===== config.mk =====
export PLATFORM = asap7
export DESIGN_NAME = instr_fetch_unit
export DESIGN_NICKNAME = d
export VERILOG_FILES = /design/src/rtl/instr_fetch_unit.sv
export SDC_FILE = /design/constraint.sdc
export NUM_CORES = 1
export LEC_CHECK = 0
export CORE_ASPECT_RATIO = 2
export CORE_MARGIN = 1
export CORE_UTILIZATION = 60
export CORNER = BC
export CTS_BUF_LIST = BUFx16f_ASAP7_75t_R
export DETAILED_ROUTE_END_ITERATION = 8
export DONT_BUFFER_PORTS = 1
export PLACE_DENSITY = 0.82
export REMOVE_ABC_BUFFERS = 1
export SLEW_MARGIN = 20
export SYNTH_ARGS = -nofsm -noshare
export SYNTH_HDL_FRONTEND = slang
export SYNTH_SLANG_ARGS = --single-unit

===== constraint.sdc =====
# times in ps, capacitances in fF
create_clock -name clock -period 290 [get_ports clock]
set_clock_uncertainty 20 [all_clocks]
set_input_delay 29 -clock clock [delete_from_list [all_inputs] [get_ports clock]]
set_output_delay 29 -clock clock [all_outputs]
set_load 3 [all_outputs]

===== src/rtl/instr_fetch_unit.sv =====
// Instruction fetch: one outstanding req/ack read at a time, results queued in a show-ahead FIFO.
// pc_hold is released for exactly one cycle per accepted fetch so the PC advances in step.
module instr_fetch_unit #(
   parameter int DEPTH = 4,
   parameter int AW    = 64,
   parameter int IW    = 32
) (
   input  logic          clock,
   input  logic          reset,
   input  logic [AW-1:0] pc,
   output logic          pc_hold,
   input  logic          flush,
   output logic          mem_req,
   output logic [AW-1:0] mem_addr,
   input  logic          mem_ack,
   input  logic [IW-1:0] mem_rdata,
   output logic          instr_valid,
   input  logic          instr_ready,
   output logic [IW-1:0] instr,
   output logic [AW-1:0] instr_pc,
   output logic          fault
);

   localparam int PW = $clog2(DEPTH);
   localparam int CW = PW + 1;

   typedef enum logic [1:0] {IDLE, REQ, DROP} state_t;

   state_t        state, state_nxt;
   logic [AW-1:0] addr_q;
   logic          fault_q;
   logic [IW-1:0] st_instr [DEPTH];
   logic [AW-1:0] st_pc    [DEPTH];
   logic [PW-1:0] wp, rp;
   logic [CW-1:0] count;
   logic          push, pop, start, set_fault;

   always_comb begin
      state_nxt = state;
      push      = 1'b0;
      start     = 1'b0;
      set_fault = 1'b0;
      case (state)
         IDLE: begin
            if (!flush) begin
               if (pc[1:0] != 2'b00)
                  set_fault = 1'b1;
               else if (!fault_q && count < CW'(DEPTH)) begin
                  start     = 1'b1;
                  state_nxt = REQ;
               end
            end
         end
         REQ: begin
            if (mem_ack) begin
               state_nxt = IDLE;
               push      = !flush;
            end else if (flush)
               state_nxt = DROP;
         end
         // the handshake is never withdrawn; wait out the ack and discard it
         DROP: if (mem_ack) state_nxt = IDLE;
         default: state_nxt = IDLE;
      endcase
   end

   always_ff @(posedge clock) begin
      if (reset) state <= IDLE;
      else       state <= state_nxt;
   end

   assign pop = (count != '0) && instr_ready && !flush;

   always_ff @(posedge clock) begin
      if (reset) begin
         addr_q  <= '0;
         fault_q <= 1'b0;
         wp      <= '0;
         rp      <= '0;
         count   <= '0;
         for (int i = 0; i < DEPTH; i++) begin
            st_instr[i] <= '0;
            st_pc[i]    <= '0;
         end
      end else begin
         if (start) addr_q <= pc;
         if (flush)          fault_q <= 1'b0;
         else if (set_fault) fault_q <= 1'b1;
         if (flush) begin
            wp    <= '0;
            rp    <= '0;
            count <= '0;
         end else begin
            if (push) begin
               st_instr[wp] <= mem_rdata;
               st_pc[wp]    <= addr_q;
               wp           <= wp + PW'(1);
            end
            if (pop) rp <= rp + PW'(1);
            count <= count + CW'(push) - CW'(pop);
         end
      end
   end

   assign mem_req     = (state != IDLE);
   assign mem_addr    = addr_q;
   assign pc_hold     = reset | !push;
   assign fault       = fault_q;
   assign instr_valid = (count != '0);
   assign instr       = st_instr[rp];
   assign instr_pc    = st_pc[rp];

endmodule


; After elaboration in Yosys (flattened, before gate mapping)
; Memories as Yosys holds them, arrays and structs flattened. A register that Yosys moved wholly into a read port is not among the register bits.
; Cells that the tools add are included.
[totals]
ff_bits = 74
in_bits = 101
n_memories = 2
elab_cells = 67
mem_bits_rw = 384
[classes]
n_eq_ne = 7
n_mux = 32
reduce_logical = 14
bitwise = 1
magnitude_cmp = 1
add_sub_neg = 4
[memory_table]
columns = name, depth, word_bits, rd, rd_ports_with_merged_regs, write_ports, line_no
row1 = st_pc, 4, 64, 1, 1, 4, 33  ; logic [AW-1:0] st_pc [DEPTH];
row2 = st_instr, 4, 32, 1, 1, 4, 32  ; logic [IW-1:0] st_instr [DEPTH];
[ops]
columns = op, n
row1 = 64-bit two-way mux, 1
row2 = 64-bit OR reduction, 1
row3 = 32-bit two-way mux, 1
row4 = 32-bit OR reduction, 1
row5 = 2-bit two-way mux, 12
row6 = 1-bit two-way mux, 17
row7 = "2-bit inequality test, second input constant", 4
row8 = 2-bit case mux with 3 select lines, 1
row9 = 5-bit AND reduction, 1
row10 = "2-bit by 1-bit adder with 2-bit output, second input constant", 2
row11 = 2-bit nonzero test, 2
row12 = 3-bit by 1-bit adder with 3-bit output, 1
row13 = 1-bit logical AND, 3
row14 = 1-bit logical NOT, 3
row15 = "3-bit < comparator, second input constant", 1
row16 = "3-bit inequality test, second input constant", 1
row17 = 3-bit nonzero test, 1
row18 = 3-bit by 1-bit subtractor with 3-bit output, 1
row19 = "2-bit by 1-bit == test with 1-bit output, second input constant", 1
row20 = "2-bit == test, second input constant", 1
row21 = 2-bit logical NOT, 1
row22 = 2-bit OR reduction, 1
row23 = 1-bit bitwise OR, 1

; Depth between registers and ports, before layout
; Gate-level depths: netlist of run 1.
[logic_depth]
word_depth = 9
depth_mapped = 11
ltp_nobuf = 8

; Worst setup path after synthesis of run 1
; No wires, ideal clock.
[synth_path]
kind = register to register
startpoint = reg state[0]
endpoint = reg count[2]
stages_incl_launch_ff = 12
path_slack_ps = 21.8
setup_ps = 15.0
arrival_time_ps = 233.2
synth_period_minus_slack_ps = 268.2
n_path_buf = 3
cell_sequence = DFFHQNx1 -> BUFx6f -> INVx4 -> AND4x2 -> BUFx3 -> BUFx3 -> NAND2x1 -> AOI21x1 -> FAx1 -> XNOR2x2 -> XNOR2x2 -> AND2x2
[synth_between]
elab_chain_len = 4
[synth_lines]
columns = item, line_no
row1 = from (decl), 29  ; state_t state, state_nxt;
row2 = from (signal assigned), 69  ; else state <= state_nxt;
row3 = 2-bit by 1-bit == test with 1-bit output, 43  ; case (state)
row4 = 1-bit two-way mux, 43
row5 = 3-bit by 1-bit adder with 3-bit output, 100  ; count <= count + CW'(push) - CW'(pop);
row6 = 3-bit by 1-bit subtractor with 3-bit output, 100
row7 = to (signal assigned), 100
row8 = to (decl), 35  ; logic [CW-1:0] count;
; No other way between the ends.
; A chain may end at the register's enable or synchronous reset.

==> flow_summary.ini, run 1 <==
[sta]
final_hold_viol_count = 0
period_minus_slack_ps = 290
rsz0062_at_grt = true
finalCritPeriodShare_pct = 99.9
maxSlewHeadroom_pct = -1.13
layout_setup_ws_ps = 0.430
tns_ps = 0
worst_slew_pin_slew_ps = 324
timing.fmax_ghz = 3.45
drv_slew = 6
setup_viol = 0

[detailed_routing]
ant_nets = 0
avgRoutedWirePerCell_um = 2.56
first_pass_iters = 4
routed-via-count = 23500
drc = 0
drtIter0Drc = 524
via_per_inst = 7.90
routed_wl_um = 7620

[power]
p_per_area_nw_per_um2 = 12300
vdd_drop_max_v = 0.0116
power_leakage_nw = 239

[critical_path]
worst-path-buf-inv = 1
crit_arrival_ps = 241
crit_slowest_cell = DFFHQNx3
cp-end-kind = output pin
cpPeakStageDelay_ps = 62
crit_type = reg -> out
cp.required_ps = 241
path_cells = BUFx4 > OA211x2 > AO21x1
r2r_start = state[0]
start_kind = flop
reg2regPathDepth = 8
crit_path_max_fanout = 36
r2r-end = mem_addr[56]
crit_family = flip-flops
reg2reg_slack_ps = 12

[final_layout]
syn2layout_area_growth_pct = 15.6
diodes = 0
drive_gt1_share_pct = 38.2
final_common_cell = BUFx2
fin_area_um2 = 354
final_cell_mix = 534 x BUFx2, 457 x DFFHQNx1, 298 x INVx1
nets = 2831
stdcell_count = 2977

[clock_network]
clock-root-buffer = BUFx16f
cts_tree = built
cts_buffers = 21
worstSkewPairLatency_ps = 60
clk_pin_slew_ps = 19
cts_buffer_depth = 3
htreeDepth = 1
cts.sinks = 460

[placement]
place.port_buffers = 0
gp_congestion = 0.563
dpl.cell_count = 2396
dp_slack_ps = 28.9
placed_area_um2 = 303
hpwl_um = 4360

[synthesis]
ys_seq_elements = 460
syn_inst = 2305
yosys_warnings = 1
synthTopCellsByArea = DFFHQNx1 44%, OA211x2 8.5%, AO21x1 7.4%, NAND2x1 6.5%, INVx1 4.2%
postSynth.asyncResetShare_pct = 0
ys.flop_type = DFFHQNx1
synth_largest_area_cell = DFFHQNx1
netlist.area_leader.share_pct = 43.8
syn-cell-area_um2 = 306
syn_avg_cell_area_um2 = 0.133
yosysSeqAreaShare_pct = 43.8
synth_cell_types = 37

[floorplanning]
die_h_um = 33.9
core_um2 = 503
die_area_um2 = 610
io_pins = 265
die_width_um = 18.0
rows = 117
floorplan.initialDensity_pct = 60.8

[global_routing]
grt_pass1_wl_um = 11400
grt_pass1_vias = 21800
grt-ovfl-total = 0
grt_max_degree = 105
grtUsageTotal_pct = 14.4

[min_path]
hold_class = in -> reg
hold_path_startpoint = pc[18]
hold_depth = 5
whs_endpoint = mem_addr[18]

[status]
violations = slew limit
status = finished with violations

[run]
maxCapViolCount = 0
-- sequential cells by signal, indices dropped and copies added (netlist names), named ones only --
register and count:
count 3, fault 1, st_pc 256, st_instr 128, state 2, wp 2, mem_addr 64, rp 2
-- final cells by class --
class                   instances  area (um2)
clock buffers                  22        7.06
clock inverters                15        1.34
fillers                      2138         150
inverters                     298        13.2
multi-input cells            1337         141
flip-flops and latches        460         134
well taps                     234        6.82
repair buffers                611        49.8
-- Yosys cell counts (4+ instances only) --
cell / n
AND2x2: 7
AO21x1: 260
AO22x1: 88
BUFx4f: 6
OA211x2: 222
BUFx6f: 13
AND3x1: 11
OAI22x1: 64
NAND2x1: 226
BUFx3: 29
OAI21x1: 66
XNOR2x2: 4
INVx1: 295
BUFx2: 157
AO22x2: 40
AOI211x1: 32
BUFx12f: 5
NOR2x1: 133
OA21x2: 97
DFFHQNx1: 460
OR3x1: 65
-- worst register-to-register path, delay by kind of cell, from the launching register on --
kind	cells	stage delay, ps
simple gates	3	99
buf+inv	4	79
flops	1	50
compound gates	1	21
-- worst max-delay path by stage --
stage	startpoint	to	slack, ps	cells after the start
final	flop	instr[13]	0.4	3
after global routing	flop	instr[13]	-7	3
after CTS	flop	instr_pc[61]	-3	5
after detailed placement	state[1]	st_pc[3][31]	29	5
after global placement	state[1]	st_pc[3][63]	31	5
after floorplan	flop	instr[0]	-786	2
-- cells by family after synthesis --
logic type	count (synthesis)	share of synthesized area, %
fa+ha+maj	1	0.0667
simple gates	460	13.4
xor+xnor	4	0.210
flops	460	43.8
buf+inv	508	10.1
compound gates	872	32.4
-- metrics by stage --
step	power (mW)	util (%)	hold slack (ps)
final	4.34	70.3	2.32
after global routing	4.40	70.3	0.260
after CTS	4.30	69.3	-25.4
after detailed placement	2.68	60.3	12.2
after floorplan	2.66	-	11.5
after global placement	2.68	60.3	12.1
-- routing by layer --
layer	up-vias	routed length, um	track usage (%)
M7	-	0	0
M6	0	0	0
M5	2	173	2.27
M4	167	1110	5.00
M3	1949	4050	33.0
M2	12700	2290	28.9
M1	8684	-	-
-- power by group --
group          leakage (nW)  internal, mW  total, mW  switching [mW]
clock                  7.95         0.722       1.56           0.842
combinational           155         0.158      0.328           0.169
sequential             76.0          2.41       2.45          0.0333
-- repair_timing --
action                     in CTS  in global routing
hold endpoints to repair      293                 24
setup buffers                   4                  4
setup endpoints to repair      87                 89
hold buffers                  490                 45
pin swaps                       5                 16
gates cloned                    0                  1
Power figures use the tool's default switching activity.
==> inputs of run 2 (changes only) <==
Settings changed: ABC_AREA from default to 1.
==> flow_summary.ini, run 2 <==
[power]
swShare_pct = 25.0
power_leakage_nw = 235
p_per_area_nw_per_um2 = 11600
vdd_drop_max_v = 0.0132
clkPwrFrac_pct = 35.0
power.switching_mw = 1.10
combPwrFrac_pct = 9.3
power_frac_seq_pct = 55.7
intPower_mw = 3.30

[clock_network]
cts_buffers = 21
htreeDepth = 1
cts_tree = built
clock-root-buffer = BUFx16f
cts.sinks = 460
cts_buffer_depth = 3
worstSkewPairLatency_ps = 63
clk_pin_slew_ps = 23

[sta]
drv_slew = 0
final_hold_viol_count = 0
period_minus_slack_ps = 293
layout_setup_ws_ps = -2.84
maxSlewHeadroom_pct = 41.8
finalCritPeriodShare_pct = 101
worst_slew_pin_slew_ps = 186
rsz0062_at_grt = true
setup_viol = 17
timing.fmax_ghz = 3.41
tns_ps = -23.2

[final_layout]
drive_gt1_share_pct = 24.6
final_common_cell = BUFx2
nets = 2963
stdcell_count = 3117
multi_input_area_um2 = 167
num-fill-cells = 2273
syn2layout_area_growth_pct = 16.2
largest_reg_flops = 256
diodes = 0
final_util_pct = 70.6
final_cell_mix = 550 x BUFx2, 456 x DFFHQNx1, 385 x AO21x1
regMostFlops = st_pc
fin_area_um2 = 378
ff_latch_area_um2 = 134

[global_routing]
grt_max_degree = 97
grt-ovfl-total = 0
grtUsageTotal_pct = 13.9
grt_pass1_vias = 22800
grt_pass1_wl_um = 11800

[placement]
hpwl_um = 4530
dpl.cell_count = 2526
gp_congestion = 0.578
placed_area_um2 = 329
place.port_buffers = 0
dp_slack_ps = 26.1

[floorplanning]
die_width_um = 18.5
die_h_um = 35.0
rows = 121
floorplan.initialDensity_pct = 60.7
io_pins = 265
die_area_um2 = 646
core_um2 = 536

[min_path]
hold_class = in -> reg

[synthesis]
syn_avg_cell_area_um2 = 0.135
ys.flop_type = DFFHQNx1
yosys_warnings = 1
ys_seq_elements = 460
ys_top_cells_by_count = 460 x DFFHQNx1, 385 x AO21x1, 353 x OAI21x1
synth_cell_types = 23
synthMostInstantiatedCell = DFFHQNx1
postSynth.asyncResetShare_pct = 0
synth_largest_area_cell = DFFHQNx1
syn-cell-area_um2 = 326
synthTopCellsByArea = DFFHQNx1 41%, OAI21x1 13%, AO21x1 10%, NAND3x1 9.6%, NAND2x1 8.1%
syn_inst = 2406
yosysSeqAreaShare_pct = 41.2
netlist.area_leader.share_pct = 41.2

[critical_path]
cp-end-kind = output pin
crit_arrival_ps = 244
cp.required_ps = 241
crit_path_max_fanout = 57
crit_type = reg -> out
start_kind = flop

[detailed_routing]
first_pass_iters = 4
routed_wl_um = 7810
drc = 0
ant_nets = 0
drtIter0Drc = 500
via_per_inst = 7.70
avgRoutedWirePerCell_um = 2.50
routed-via-count = 24000

[status]
violations = setup timing
status = finished with violations

[run]
maxCapViolCount = 0
-- run 2: area by class of cell --
type / instances / share of cell area [%]
Clock buffer: 22 / 1.86
Clock inverter: 15 / 0.235
Multi-Input combinational cell: 1530 / 44.3
Timing Repair Buffer: 639 / 13.9
Sequential cell: 460 / 35.5
Inverter: 209 / 2.46
Tap cell: 242 / 1.86
-- run 2: critical path, cell delays in order, from the launching register on --
cell and delay, ps:
DFFHQNx3 52, BUFx6f 19, BUFx10 21, AO21x1 30, AO21x1 20, NAND2x2 13
-- run 2: metrics by stage --
step / hold WS, ps / total power [mW]
after detailed placement: 5.62 / 2.78
after global routing: 0.424 / 4.46
final: 1.99 / 4.40
after CTS: -17.9 / 4.38
after floorplan: 3.73 / 2.76
after global placement: 5.41 / 2.78
-- run 2: final timing paths --
check	startpoint	end	slack, ps	depth (start not counted)
setup / recovery	flop	instr[11]	-3	5
hold / removal	mem_rdata[2]	st_instr[0][2]	2	6
setup reg to reg	state[1]	st_instr[0][4]	6	9
hold reg to reg	st_pc[2][1]	st_pc[2][1]	14	1
-- run 2: cell families (layout without fill, tap and decap cells) --
logic type                 count (synthesis)  in the layout  synth area share (%)
adders and majority gates                  1              1                0.0627
xor gates and xnor gates                   1              1                0.0492
AOI/OAI and AO/OA                        909            909                  29.9
buffers and inverters                    416            885                  7.60
and+or+nand+nor                          619            619                  21.2
DFF                                      460            460                  41.2
-- run 2: power by group through the flow --
stage | logic [mW] | registers (mW) | clock network [mW]
floorplan | 0.226 | 2.53 | 0
global placement | 0.242 | 2.53 | 0
finish | 0.409 | 2.45 | 1.54
global route | 0.420 | 2.45 | 1.59
CTS | 0.386 | 2.45 | 1.54
detailed placement | 0.243 | 2.53 | 0
-- run 2: layer usage --
layer | global-route usage [%] | part of all wire (%) | wire, um
M5 | 1.88 | 2.0 | 156
M6 | 0 | 0 | 0
M4 | 3.72 | 12 | 974
M2 | 28.3 | 31 | 2410
M7 | 0 | 0 | 0
M3 | 32.5 | 55 | 4260
-- run 2: repair_timing --
action                                  4_1_cts  5_1_grt
hold endpoints to repair                    244       20
setup buffers                                 0        4
gates resized for setup                       9       16
pin swaps                                     0        4
hold buffers                                513       37
endpoints found under the setup margin       84       93
